$ cat src/rtl/ora_pkg.sv
// rtl/ora_pkg.sv - shared types and constants for the counting output response analyzer
package ora_pkg;

    typedef enum logic [1:0] {
        IDLE = 2'd0,
        RUN  = 2'd1,
        CMP  = 2'd2,
        DONE = 2'd3
    } state_t;

    localparam logic MODE_ONES  = 1'b0;
    localparam logic MODE_TRANS = 1'b1;

endpackage

$ cat src/rtl/ora_count_chan.sv
// rtl/ora_count_chan.sv - one analyzer channel: ones/transition counter with wrap or saturate
module ora_count_chan
    import ora_pkg::*;
#(
    parameter int BITS = 16
) (
    input  logic            clk,
    input  logic            rst,
    input  logic            clr,
    input  logic            en,
    input  logic            mode,
    input  logic            sat_en,
    input  logic            din,
    output logic [BITS-1:0] count,
    output logic            ovf
);

    logic prev;
    logic inc;

    // prev starts at 0, so a leading 1 in transition mode counts as an edge
    assign inc = (mode == MODE_TRANS) ? (din ^ prev) : din;

    // Count one increment per enabled sample; all-ones either holds or wraps and flags overflow
    always_ff @(posedge clk) begin
        if (rst || clr) begin
            count <= '0;
            prev  <= 1'b0;
            ovf   <= 1'b0;
        end else if (en) begin
            prev <= din;
            if (inc) begin
                if (&count) begin
                    ovf <= 1'b1;
                    if (!sat_en) begin
                        count <= '0;
                    end
                end else begin
                    count <= count + BITS'(1);
                end
            end
        end
    end

endmodule

$ cat src/rtl/ora_count_multi.sv
// rtl/ora_count_multi.sv - multi-channel counting ORA: window control, per-channel compare
module ora_count_multi
    import ora_pkg::*;
#(
    parameter int CH       = 4,
    parameter int BITS     = 16,
    parameter int LEN_BITS = 16
) (
    input  logic                clk,
    input  logic                rst,
    input  logic                start,
    input  logic                mode,
    input  logic                sat_en,
    input  logic [LEN_BITS-1:0] test_len,
    input  logic [CH-1:0]       din,
    input  logic [CH*BITS-1:0]  golden,
    output logic                busy,
    output logic                done,
    output logic                pass,
    output logic [CH-1:0]       fail_mask,
    output logic [CH-1:0]       ovf,
    output logic [CH*BITS-1:0]  counts
);

    state_t              state;
    state_t              state_nxt;
    logic [LEN_BITS-1:0] win;
    logic [LEN_BITS-1:0] len_q;
    logic                mode_q;
    logic                sat_q;
    logic                accept;
    logic                sample;
    logic [CH-1:0]       mismatch;

    // start is only honoured while no window is in flight
    assign accept = start && ((state == IDLE) || (state == DONE));
    assign sample = (state == RUN);
    assign busy   = (state == RUN) || (state == CMP);
    assign done   = (state == DONE);

    for (genvar i = 0; i < CH; i++) begin : g_chan
        logic [BITS-1:0] chan_count;

        ora_count_chan #(.BITS(BITS)) u_chan (
            .clk    (clk),
            .rst    (rst),
            .clr    (accept),
            .en     (sample),
            .mode   (mode_q),
            .sat_en (sat_q),
            .din    (din[i]),
            .count  (chan_count),
            .ovf    (ovf[i])
        );

        assign counts[i*BITS +: BITS] = chan_count;
        assign mismatch[i]            = (chan_count != golden[i*BITS +: BITS]);
    end

    // State register
    always_ff @(posedge clk) begin
        if (rst) begin
            state <= IDLE;
        end else begin
            state <= state_nxt;
        end
    end

    // Next-state: a zero-length window skips straight to compare
    always_comb begin
        state_nxt = state;
        case (state)
            IDLE, DONE: begin
                if (start) begin
                    state_nxt = (test_len != '0) ? RUN : CMP;
                end
            end
            RUN: begin
                if (win == (len_q - LEN_BITS'(1))) begin
                    state_nxt = CMP;
                end
            end
            CMP:     state_nxt = DONE;
            default: state_nxt = IDLE;
        endcase
    end

    // Window setup on start, sample counting in RUN, golden compare captured in CMP
    always_ff @(posedge clk) begin
        if (rst) begin
            win       <= '0;
            len_q     <= '0;
            mode_q    <= MODE_ONES;
            sat_q     <= 1'b0;
            fail_mask <= '0;
            pass      <= 1'b0;
        end else if (accept) begin
            win       <= '0;
            len_q     <= test_len;
            mode_q    <= mode;
            sat_q     <= sat_en;
            fail_mask <= '0;
            pass      <= 1'b0;
        end else if (state == RUN) begin
            win <= win + LEN_BITS'(1);
        end else if (state == CMP) begin
            fail_mask <= mismatch;
            pass      <= ~|mismatch;
        end
    end

endmodule

$ cat config.mk
export PLATFORM = asap7
export DESIGN_NAME = ora_count_multi
export DESIGN_NICKNAME = d
export VERILOG_FILES = /design/src/rtl/ora_pkg.sv /design/src/rtl/ora_count_chan.sv /design/src/rtl/ora_count_multi.sv
export SDC_FILE = /design/constraint.sdc
export NUM_CORES = 1
export LEC_CHECK = 0
export ABC_AREA = 0
export ABC_CLOCK_PERIOD_IN_PS = 440
export BUFFER_PORTS_ARGS = -buffer_cell BUFx4_ASAP7_75t_R
export CORE_MARGIN = 1.5
export CORE_UTILIZATION = 61
export CORNER = BC
export DETAILED_ROUTE_END_ITERATION = 6
export PLACE_DENSITY = 0.88
export SYNTH_ARGS = -nofsm -noshare
export SYNTH_HDL_FRONTEND = slang
export SYNTH_HIERARCHICAL = 1
export SYNTH_MINIMUM_KEEP_SIZE = 0
export SYNTH_SLANG_ARGS = --single-unit
$ cat constraint.sdc
# times in ps, capacitances in fF
create_clock -name clk -period 440 [get_ports clk]
set_clock_uncertainty 10 [all_clocks]
set_input_delay 66 -clock clk [delete_from_list [all_inputs] [get_ports clk]]
set_output_delay 66 -clock clk [all_outputs]
set_load 1 [all_outputs]
==> results.py, run 1 <==
metrics = {
    "power": {
        "p_per_area_mw_per_mm2": 9210,
        "total_leakage_power_nw": 86.9,
        "irDropWorstVdd_mv": 4.15,
        "power_mw": 1.16,
    },
    "cts": {
        "cts_setup_buffers": 0,
        "clock-sinks": 113,
        "root_buffer": "BUFx4",
        "clkTransAtPathRegs_ps": 11,
        "cts_tree": "built",
        "clk_latency_ps": 62,
        "cts_buffer_depth": 2,
        "htree_levels": 4,
        "cts_resized": 0,
        "postCtsHoldBufs": 0,
        "cts_made_buffers": 17,
    },
    "placed_design": {
        "dp_hpwl_mm": 1.78,
        "port_buffers": 163,
        "gp_congestion": 0.577,
        "placed_area_sq_um": 120,
    },
    "sta": {
        "hold_ws_ps": 21.2,
        "drv_slew": 0,
        "min_period_ps": 384,
        "setup_viol": 0,
        "fin_crit_sh": 0.872,
        "hold_viol": 0,
        "setup_tns_ps": 0,
        "max_freq_mhz": 2610,
        "rsz0062_at_grt": "false",
        "slew_headroom": 0.676,
        "worst_slew_pin_slew_ps": 104,
    },
    "global_route": {
        "grt_first_pass_wirelength_mm": 3.54,
        "grt_util_all_layers": 0.103,
        "grt-busiest-layer": "M2",
        "overflow": 0,
        "grtUsagem4": 0.0392,
        "use_m3": 0.204,
        "grt_max_degree": 25,
        "globalRoutem2Util": 0.226,
        "grt_pass1_vias": 7331,
    },
    "layout": {
        "area_growth_pct": 21.7,
        "antenna_cells": 0,
        "fin_util": 0.764,
        "drive_gt1_frac": 0.422,
        "nets": 1067,
        "final_area_sq_um": 126,
    },
    "logic_synthesis": {
        "ys_ff_latch": 113,
        "synth_warnings": 36,
        "syn_area_sq_um": 103,
        "synth_fp_nets": 907,
        "async_reset_ff_frac": 0,
        "synth-seq-area-share": 0.319,
        "synthCells": 818,
        "syn_avg_cell_area_sq_um": 0.126,
        "ys_types": 36,
        "synth-main-ff-cell": "DFFHQNx1",
    },
    "routing": {
        "dr_wl_m4_microns": 247,
        "vias_per_cell": 7.48,
        "drt-pass1-iter-count": 4,
        "wl_per_cell_microns": 2.07,
        "routed_wl_mm": 2.25,
        "wl_m2_microns": 816,
        "drtIter0Drc": 167,
        "wl_m3_mm": 1.07,
        "vias": 8116,
        "drc": 0,
        "postRouteAntennaNets": 0,
    },
    "status": {
        "status": "finished clean",
    },
    "worst_setup_path": {
        "rrSetupSlack_ps": 56,
        "critPathMaxFanout": 24,
        "crit_chain": "INVx1 -> NAND2x1 -> NAND2x1 -> OR2x2 -> INVx2 -> NOR2x1 -> AND2x2 -> AND5x1 -> AO21x2",
        "crit_top_cell": "NAND2x1",
        "endpoint": "g_chan[3].u_chan/count[14]$_SDFFE_PP0P_",
        "startpoint_type": "flop",
        "rr_worst_depth": 9,
        "critPathKind": "flop to flop",
        "r2r-start": "state[0]$_SDFFE_PP0P_",
        "required_ps": 481,
        "crit_path_end_kind": "flop",
        "cp.arrival_ps": 424,
        "critPathLaunch": "state[0]$_SDFFE_PP0P_",
        "r2r_end": "g_chan[3].u_chan/count[14]$_SDFFE_PP0P_",
        "slowest_stage": "DFFHQNx1",
        "slowest_delay_ps": 63,
    },
    "floorplanning": {
        "core_area_sq_um": 164,
        "initial_core_util": 0.628,
        "die_height_microns": 16.0,
        "die-area_sq_um": 256,
        "pin_count": 164,
        "die_x_microns": 16.0,
        "placementRows": 47,
    },
    "run": {
        "maxCapViolations": 0,
    },
    "hold_path": {
        "min_from": "test_len[12]",
        "hp-class": "input pin to flop",
    },
}
==> how the worst min path moves through the flow <==
stage,to,slack [ps],depth (start not counted)
6_report,len_q[12]$_SDFFE_PP0P_,21,2
5_1_grt,len_q[13]$_SDFFE_PP0P_,18,2
4_1_cts,len_q[13]$_SDFFE_PP0P_,20,2
3_5_place_dp,g_chan[3].u_chan/ovf$_SDFFE_PP0P_,26,1
3_3_place_gp,g_chan[0].u_chan/ovf$_SDFFE_PP0P_,26,1
2_1_floorplan,g_chan[0].u_chan/ovf$_SDFFE_PP0P_,25,1
==> cells in the final DEF, fill, tap and decap left out, types with 5 or more instances in the layout <==
cell type,count
OR5x1,18
XOR2x2,65
AOI21x1,10
AO31x2,8
OAI21x1,19
INVx1,124
OR4x1,47
DFFHQNx1,113
INVx3,7
BUFx4,164
NOR3x1,5
AND5x1,13
OA211x2,48
AND4x1,12
XNOR2x2,13
NAND2x1,45
AND2x2,18
BUFx10,16
NOR2x1,27
OA21x2,31
OR2x2,21
AO21x1,34
AND3x1,57
OR3x1,34
==> worst max-delay path: cells and delay by family, from the launching register on <==
family | cells | cell delay, ps
AOI/OAI and AO/OA | 1 | 13
buffers and inverters | 2 | 65
DFF | 1 | 63
and+or+nand+nor | 6 | 214
==> metrics by stage <==
stage	cells	worst slack, ps
final	1085	56.4
after global routing	1085	47.5
after CTS	1085	61.6
after detailed placement	1053	58.0
after global placement	1053	65.5
after floorplan	818	143
==> kinds of logic (layout without fill, tap and decap cells) <==
group / count (synthesis) / count (layout) / share of synthesized area
buffers and inverters: 147 / 320 / 0.0750
xor gates and xnor gates: 82 / 82 / 0.128
AOI/OAI and AO/OA: 170 / 170 / 0.196
DFF: 113 / 113 / 0.319
and+or+nand+nor: 306 / 306 / 0.282
==> where the power goes <==
group	switching (mW)	total, mW	leakage, nW	internal (mW)
registers	0.0208	0.435	18.6	0.415
clock network	0.171	0.476	4.81	0.304
logic	0.116	0.246	63.5	0.131
total	0.308	1.16	86.9	0.849
==> state kept, by name, summed over array words and instances (netlist names) <==
register	cells
g_chan.u_chan/count	64
g_chan.u_chan/prev	4
sat_q	1
g_chan.u_chan/ovf	4
pass	1
len_q	16
fail_mask	4
mode_q	1
win	16
state	2
==> per-layer routing <==
metal,up-vias,part of all wire
M7,-,0
M6,0,0.00089
M5,3,0.048
M4,122,0.11
M3,507,0.48
M2,4282,0.36
M1,3202,-
==> synth_stat cells (5+ instances only) <==
cell type	instances	share of area
OR3x1	34	0.029
AO21x1	34	0.029
AND2x2	18	0.015
XNOR2x2	13	0.020
OR4x1	47	0.046
OR5x1	18	0.020
OA211x2	48	0.054
AO31x2	8	0.018
BUFx6f	9	0.013
OA21x2	31	0.031
AND3x1	57	0.048
AND5x1	13	0.015
AOI21x1	10	0.011
OAI21x1	19	0.021
INVx1	124	0.053
NOR2x1	27	0.023
BUFx2	13	0.0092
AND4x1	12	0.012
NOR3x1	5	0.0078
OR2x2	21	0.018
DFFHQNx1	113	0.32
XOR2x2	65	0.10
NAND2x1	45	0.038
==> layout make-up <==
cell class                      count  area (sq um)
Sequential cell                   113          33.0
Timing Repair Buffer              163          16.6
Clock inverter                      7         0.510
Clock buffer                       25          4.77
Tap cell                           94          2.74
Inverter                          125          5.48
Fill cell                         814          38.8
Multi-Input combinational cell    558          62.6
No activity file was read; power rests on OpenSTA's default activity.
==> run 2, diff against run 1 <==
Settings changed: CORE_ASPECT_RATIO from default to 1.75.
==> run 2 against run 1 <==
Against the previous run:
- critical path depth stayed put
- cell area is 2.0% higher
- flip-flop and latch count stayed put
- fmax is 14% higher
- first-iteration DRC count is 2.4% higher
- core utilization is 0.68 points higher
- non-clock buffer count is 1 higher
- clock-buffer cell count is 4 lower
- sequential power hardly changed
- highest routed layer is now M5
==> results.py, run 2 (synthesis gave the netlist of run 1 again) <==
metrics = {
    "routing": {
        "routed_wl_mm": 2.44,
        "vias_per_cell": 7.28,
        "drt-pass1-iter-count": 4,
        "drc": 0,
        "wl_per_cell_microns": 2.18,
        "postRouteAntennaNets": 0,
        "vias": 8144,
        "drtIter0Drc": 171,
    },
    "cts": {
        "clk_latency_ps": 64,
        "postCtsHoldBufs": 0,
        "cts_tree": "built",
        "cts_resized": 0,
        "clkTransAtPathRegs_ps": 12,
        "root_buffer": "BUFx4",
        "cts_made_buffers": 17,
        "cts_setup_buffers": 0,
        "cts_buffer_depth": 2,
        "htree_levels": 4,
        "clock-sinks": 113,
    },
    "layout": {
        "n_fill_cell": 821,
        "drive_gt1_frac": 0.422,
        "antenna_cells": 0,
        "regMostFlops": "g_chan.u_chan/count",
        "final_cell_mix": "164 x BUFx4, 124 x INVx1, 113 x DFFHQNx1, 65 x XOR2x2, 57 x AND3x1",
        "area_growth_pct": 24.1,
        "reg_top3": "g_chan.u_chan/count: 64 flops, len_q: 16 flops, win: 16 flops",
        "final_common_cell": "BUFx4",
        "nets": 1068,
        "largest_reg_flops": 64,
    },
    "placed_design": {
        "dp_hpwl_mm": 1.97,
        "port_buffers": 163,
        "dp_worst_setup_slack_ps": 106,
        "gp_congestion": 0.575,
    },
    "power": {
        "total_leakage_power_nw": 88.2,
        "p_per_area_mw_per_mm2": 9740,
        "irDropWorstVdd_mv": 5.39,
        "power_mw": 1.25,
    },
    "sta": {
        "rsz0062_at_grt": "false",
        "hold_ws_ps": 16.6,
        "fin_crit_sh": 0.766,
        "hold_viol": 0,
        "layout_setup_ws_ps": 103,
        "setup_tns_ps": 0,
        "drv_slew": 0,
        "worst_slew_pin_slew_ps": 105,
        "min_period_ps": 337,
        "slew_headroom": 0.673,
        "max_freq_mhz": 2970,
        "setup_viol": 0,
    },
    "worst_setup_path": {
        "required_ps": 482,
        "critPathMaxFanout": 18,
        "critPathKind": "flop to flop",
        "crit_path_end_kind": "flop",
        "cp.arrival_ps": 379,
        "startpoint_type": "flop",
    },
    "status": {
        "status": "finished clean",
    },
    "floorplanning": {
        "die_height_microns": 20.2,
        "die-area_sq_um": 259,
        "pin_count": 164,
        "die_x_microns": 12.8,
        "initial_core_util": 0.621,
        "placementRows": 63,
        "core_area_sq_um": 166,
    },
    "global_route": {
        "overflow": 0,
        "grt_pass1_vias": 7856,
        "grt_util_all_layers": 0.112,
        "grt_max_degree": 24,
        "grt_first_pass_wirelength_mm": 3.79,
    },
    "run": {
        "maxCapViolations": 0,
    },
    "hold_path": {
        "hp-class": "input pin to flop",
    },
}
-- run 2: final cells by class --
cell class                      count  area [sq um]  share of cell area
Inverter                          125          5.48              0.0428
Sequential cell                   113          33.0               0.257
Multi-Input combinational cell    558          62.6               0.488
Tap cell                          126          3.67              0.0287
Clock inverter                     11          1.63              0.0127
Clock buffer                       21          5.12              0.0399
Timing Repair Buffer              164          16.7               0.130
-- run 2: power by group --
| group | leakage (nW) | internal [mW] | total, mW | switching [mW] |
|---|---|---|---|---|
| registers | 18.6 | 0.414 | 0.435 | 0.0210 |
| clock network | 6.03 | 0.356 | 0.564 | 0.208 |
| logic | 63.6 | 0.131 | 0.250 | 0.118 |
-- run 2: critical path: stages (launching register included) --
cell	delay, ps
DFFHQNx1	64
INVx1	26
NAND2x1	21
NAND2x1	33
OR2x2	24
INVx2	20
NOR2x1	50
AND2x2	26
AND5x1	30
AO21x2	13
-- run 2: through the flow --
stage	std cells	utilization	instance area, sq um
floorplan	818	-	103
global placement	1086	0.730	121
detailed placement	1086	0.730	121
CTS	1118	0.771	128
global route	1118	0.771	128
finish	1118	0.771	128
-- run 2: worst paths after layout --
kind	start	endpoint	slack [ps]	cells after the start
setup / recovery	state[0]$_SDFFE_PP0P_	g_chan[0].u_chan/count[14]$_SDFFE_PP0P_	103	9
setup reg to reg	state[0]$_SDFFE_PP0P_	g_chan[0].u_chan/count[14]$_SDFFE_PP0P_	103	9
hold reg to reg	g_chan[3].u_chan/ovf$_SDFFE_PP0P_	g_chan[3].u_chan/ovf$_SDFFE_PP0P_	26	1
hold / removal	rst	state[0]$_SDFFE_PP0P_	17	2
-- run 2: routing by layer --
metal / global-route usage / wire length [microns] / part of all wire / up-vias
M7: 0 / 0 / 0 / -
M5: 0.0478 / 157 / 0.064 / 0
M1: - / - / - / 3203
M2: 0.187 / 691 / 0.28 / 4314
M6: 0 / 0 / 0 / 0
M4: 0.0339 / 201 / 0.082 / 130
M3: 0.267 / 1390 / 0.57 / 497
==> run 3, diff against run 2 <==
Settings changed: ABC_AREA 0 to 1, ABC_CLOCK_PERIOD_IN_PS 440 to 340, CORE_UTILIZATION 61 to 58, PLACE_DENSITY 0.88 to 0.83.
Clock period 440 ps to 340 ps, I/O delays scaled along.
==> run 3 against run 2 <==
Against the previous run:
- highest routed layer unchanged
- largest cell class unchanged
- hold slack got worse by 11 ps
- sequential power increased by 42%
- synthesized cell count increased by 31%
- first-iteration DRC count decreased by 23%
- largest power group is now combinational cells
- clock power increased by 23%
==> results.py, run 3 <==
metrics = {
    "layout": {
        "regArea_sq_um": 33.0,
        "final_area_sq_um": 155,
        "fin_util": 0.708,
        "final_common_cell": "NAND2x1",
        "drive_gt1_frac": 0.355,
        "reg_top3": "g_chan.u_chan/count: 64 flops, len_q: 16 flops, win: 16 flops",
        "final_cell_mix": "186 x NAND2x1, 164 x BUFx4, 151 x NOR2x1, 126 x INVx1, 113 x DFFHQNx1",
        "multiInputGateArea_sq_um": 86.2,
        "nets": 1342,
        "n_fill_cell": 1198,
        "regMostFlops": "g_chan.u_chan/count",
        "largest_reg_flops": 64,
        "antenna_cells": 0,
        "area_growth_pct": 20.2,
    },
    "logic_synthesis": {
        "synth_compound_area_frac": 0.186,
        "synth.top_cells.by_area": "DFFHQNx1 26%, NAND2x1 13%, NOR2x1 10%",
        "synth-main-ff-cell": "DFFHQNx1",
        "synth_area_leader_cell": "DFFHQNx1",
        "synthXorXnorAreaFrac": 0.122,
        "synth_comb_area_leader": "simple AND/OR/NAND/NOR gates",
        "syn_area_sq_um": 129,
        "ys_types": 30,
        "synth_simple_gate_area_frac": 0.361,
        "synth_fa_ha_area_frac": 0,
        "yosys-top-cells-count": "186 x NAND2x1, 151 x NOR2x1, 126 x INVx1, 113 x DFFHQNx1, 79 x AOI21x1",
        "synth_fp_nets": 1163,
        "synthCells": 1074,
        "syn_avg_cell_area_sq_um": 0.120,
        "synth_warnings": 36,
        "yosysMostFrequentCell": "NAND2x1",
        "synth_top_cell_area_share": 0.256,
        "async_reset_ff_frac": 0,
        "synth-seq-area-share": 0.256,
        "ys_ff_latch": 113,
    },
    "routing": {
        "drtIter0Drc": 131,
        "postRouteAntennaNets": 0,
        "drt-pass1-iter-count": 4,
        "vias": 9087,
        "drc": 0,
        "vias_per_cell": 6.45,
        "wl_per_cell_microns": 1.90,
        "routed_wl_mm": 2.68,
    },
    "worst_setup_path": {
        "crit_chain": "INVx3 -> NOR2x2 -> NOR2x1 -> INVx1 -> BUFx4",
        "required_ps": 279,
        "crit_path_end_kind": "primary output",
        "critPathMaxFanout": 17,
        "startpoint_type": "flop",
        "slowest_stage": "DFFHQNx1",
        "rr_worst_depth": 8,
        "rrSetupSlack_ps": 48,
        "r2r_end": "win[2]$_SDFFE_PP0P_",
        "critPathKind": "flop to primary output",
        "r2r-start": "state[1]$_SDFFE_PP0P_",
        "slowest_delay_ps": 57,
        "cp.arrival_ps": 237,
    },
    "sta": {
        "fin_crit_sh": 0.878,
        "hold_viol": 0,
        "rsz0062_at_grt": "false",
        "worst_slew_pin_slew_ps": 132,
        "setup_viol": 0,
        "max_freq_mhz": 3350,
        "setup_tns_ps": 0,
        "drv_slew": 0,
        "layout_setup_ws_ps": 41.6,
        "min_period_ps": 298,
        "slew_headroom": 0.588,
    },
    "placed_design": {
        "dp_worst_setup_slack_ps": 50.5,
        "placed_area_sq_um": 148,
        "dp_hpwl_mm": 2.23,
        "port_buffers": 163,
        "gp_congestion": 0.570,
    },
    "floorplanning": {
        "pin_count": 164,
        "placementRows": 72,
        "core_area_sq_um": 218,
        "die_x_microns": 14.3,
        "die_height_microns": 22.7,
        "initial_core_util": 0.589,
        "die-area_sq_um": 324,
    },
    "cts": {
        "cts_tree": "built",
        "cts_made_buffers": 17,
        "root_buffer": "BUFx4",
        "clkTransAtPathRegs_ps": 11,
        "clock-sinks": 113,
        "htree_levels": 4,
        "cts_resized": 0,
        "cts_buffer_depth": 2,
        "clk_latency_ps": 63,
    },
    "hold_path": {
        "hp-class": "input pin to flop",
        "holdPathStages": 2,
        "min_from": "test_len[1]",
        "hold_path_end": "len_q[1]$_SDFFE_PP0P_",
    },
    "run": {
        "maxCapViolations": 0,
    },
    "global_route": {
        "grt_pass1_vias": 9219,
        "overflow": 0,
        "grt_max_degree": 30,
        "grt_first_pass_wirelength_mm": 4.30,
        "grt_util_all_layers": 0.102,
    },
    "power": {
        "total_leakage_power_nw": 101,
        "p_per_area_mw_per_mm2": 13100,
        "irDropWorstVdd_mv": 8.23,
    },
    "status": {
        "status": "finished clean",
    },
}
[run 3: area by class of cell]
| type | instances | share of cell area |
|---|---|---|
| Timing Repair Buffer | 177 | 0.115 |
| Clock inverter | 4 | 0.00226 |
| Sequential cell | 113 | 0.213 |
| Clock buffer | 26 | 0.0359 |
| Multi-Input combinational cell | 782 | 0.557 |
| Tap cell | 144 | 0.0272 |
| Inverter | 162 | 0.0498 |
[run 3: kinds of logic after synthesis]
logic type	after synthesis
xor+xnor	98
flops	113
simple gates	473
buf+inv	179
compound gates	211
[run 3: per-layer routing]
| metal | GRT usage | up-vias | part of all wire | wire length [microns] |
|---|---|---|---|---|
| M1 | - | 3758 | - | - |
| M2 | 0.173 | 4870 | 0.31 | 841 |
| M3 | 0.238 | 347 | 0.55 | 1480 |
| M4 | 0.0381 | 112 | 0.078 | 208 |
| M5 | 0.0400 | 0 | 0.054 | 146 |
| M6 | 0 | 0 | 0 | 0 |
| M7 | 0 | - | 0 | 0 |
[run 3: worst max-delay path: cells and delay by family, from the launching register on]
family	cells	cell delay, ps
buf+inv	3	52
flops	1	57
simple gates	2	61
[run 3: through the flow]
step                power (mW)  instances  hold WS, ps
CTS                       2.02       1408         3.46
global route              2.07       1408        0.606
finish                    2.02       1408         5.17
detailed placement        1.34       1369         36.2
floorplan                 1.25       1074         34.0
global placement          1.33       1369         35.8
[run 3: how the worst max path moves through the flow]
stage	start	to	slack, ps	cells past startpoint
after detailed placement	state[1]$_SDFFE_PP0P_	win[2]$_SDFFE_PP0P_	50	8
after floorplan	state[0]$_SDFFE_PP0P_	g_chan[0].u_chan/count[4]$_SDFFE_PP0P_	74	8
after global placement	state[1]$_SDFFE_PP0P_	win[2]$_SDFFE_PP0P_	56	8
after global routing	state[1]$_SDFFE_PP0P_	busy	34	5
final	state[1]$_SDFFE_PP0P_	busy	42	5
after CTS	state[1]$_SDFFE_PP0P_	busy	44	5
[run 3: repair_timing]
action	in CTS	in global routing
setup buffers	0	0
endpoints found under the hold margin	10	0
hold buffers	9	0
[run 3: where the power goes]
part / internal, mW / leakage (nW) / switching, mW
Clock: 0.468 / 5.61 / 0.226
Combinational: 0.278 / 77.1 / 0.427
Sequential: 0.571 / 18.6 / 0.0478
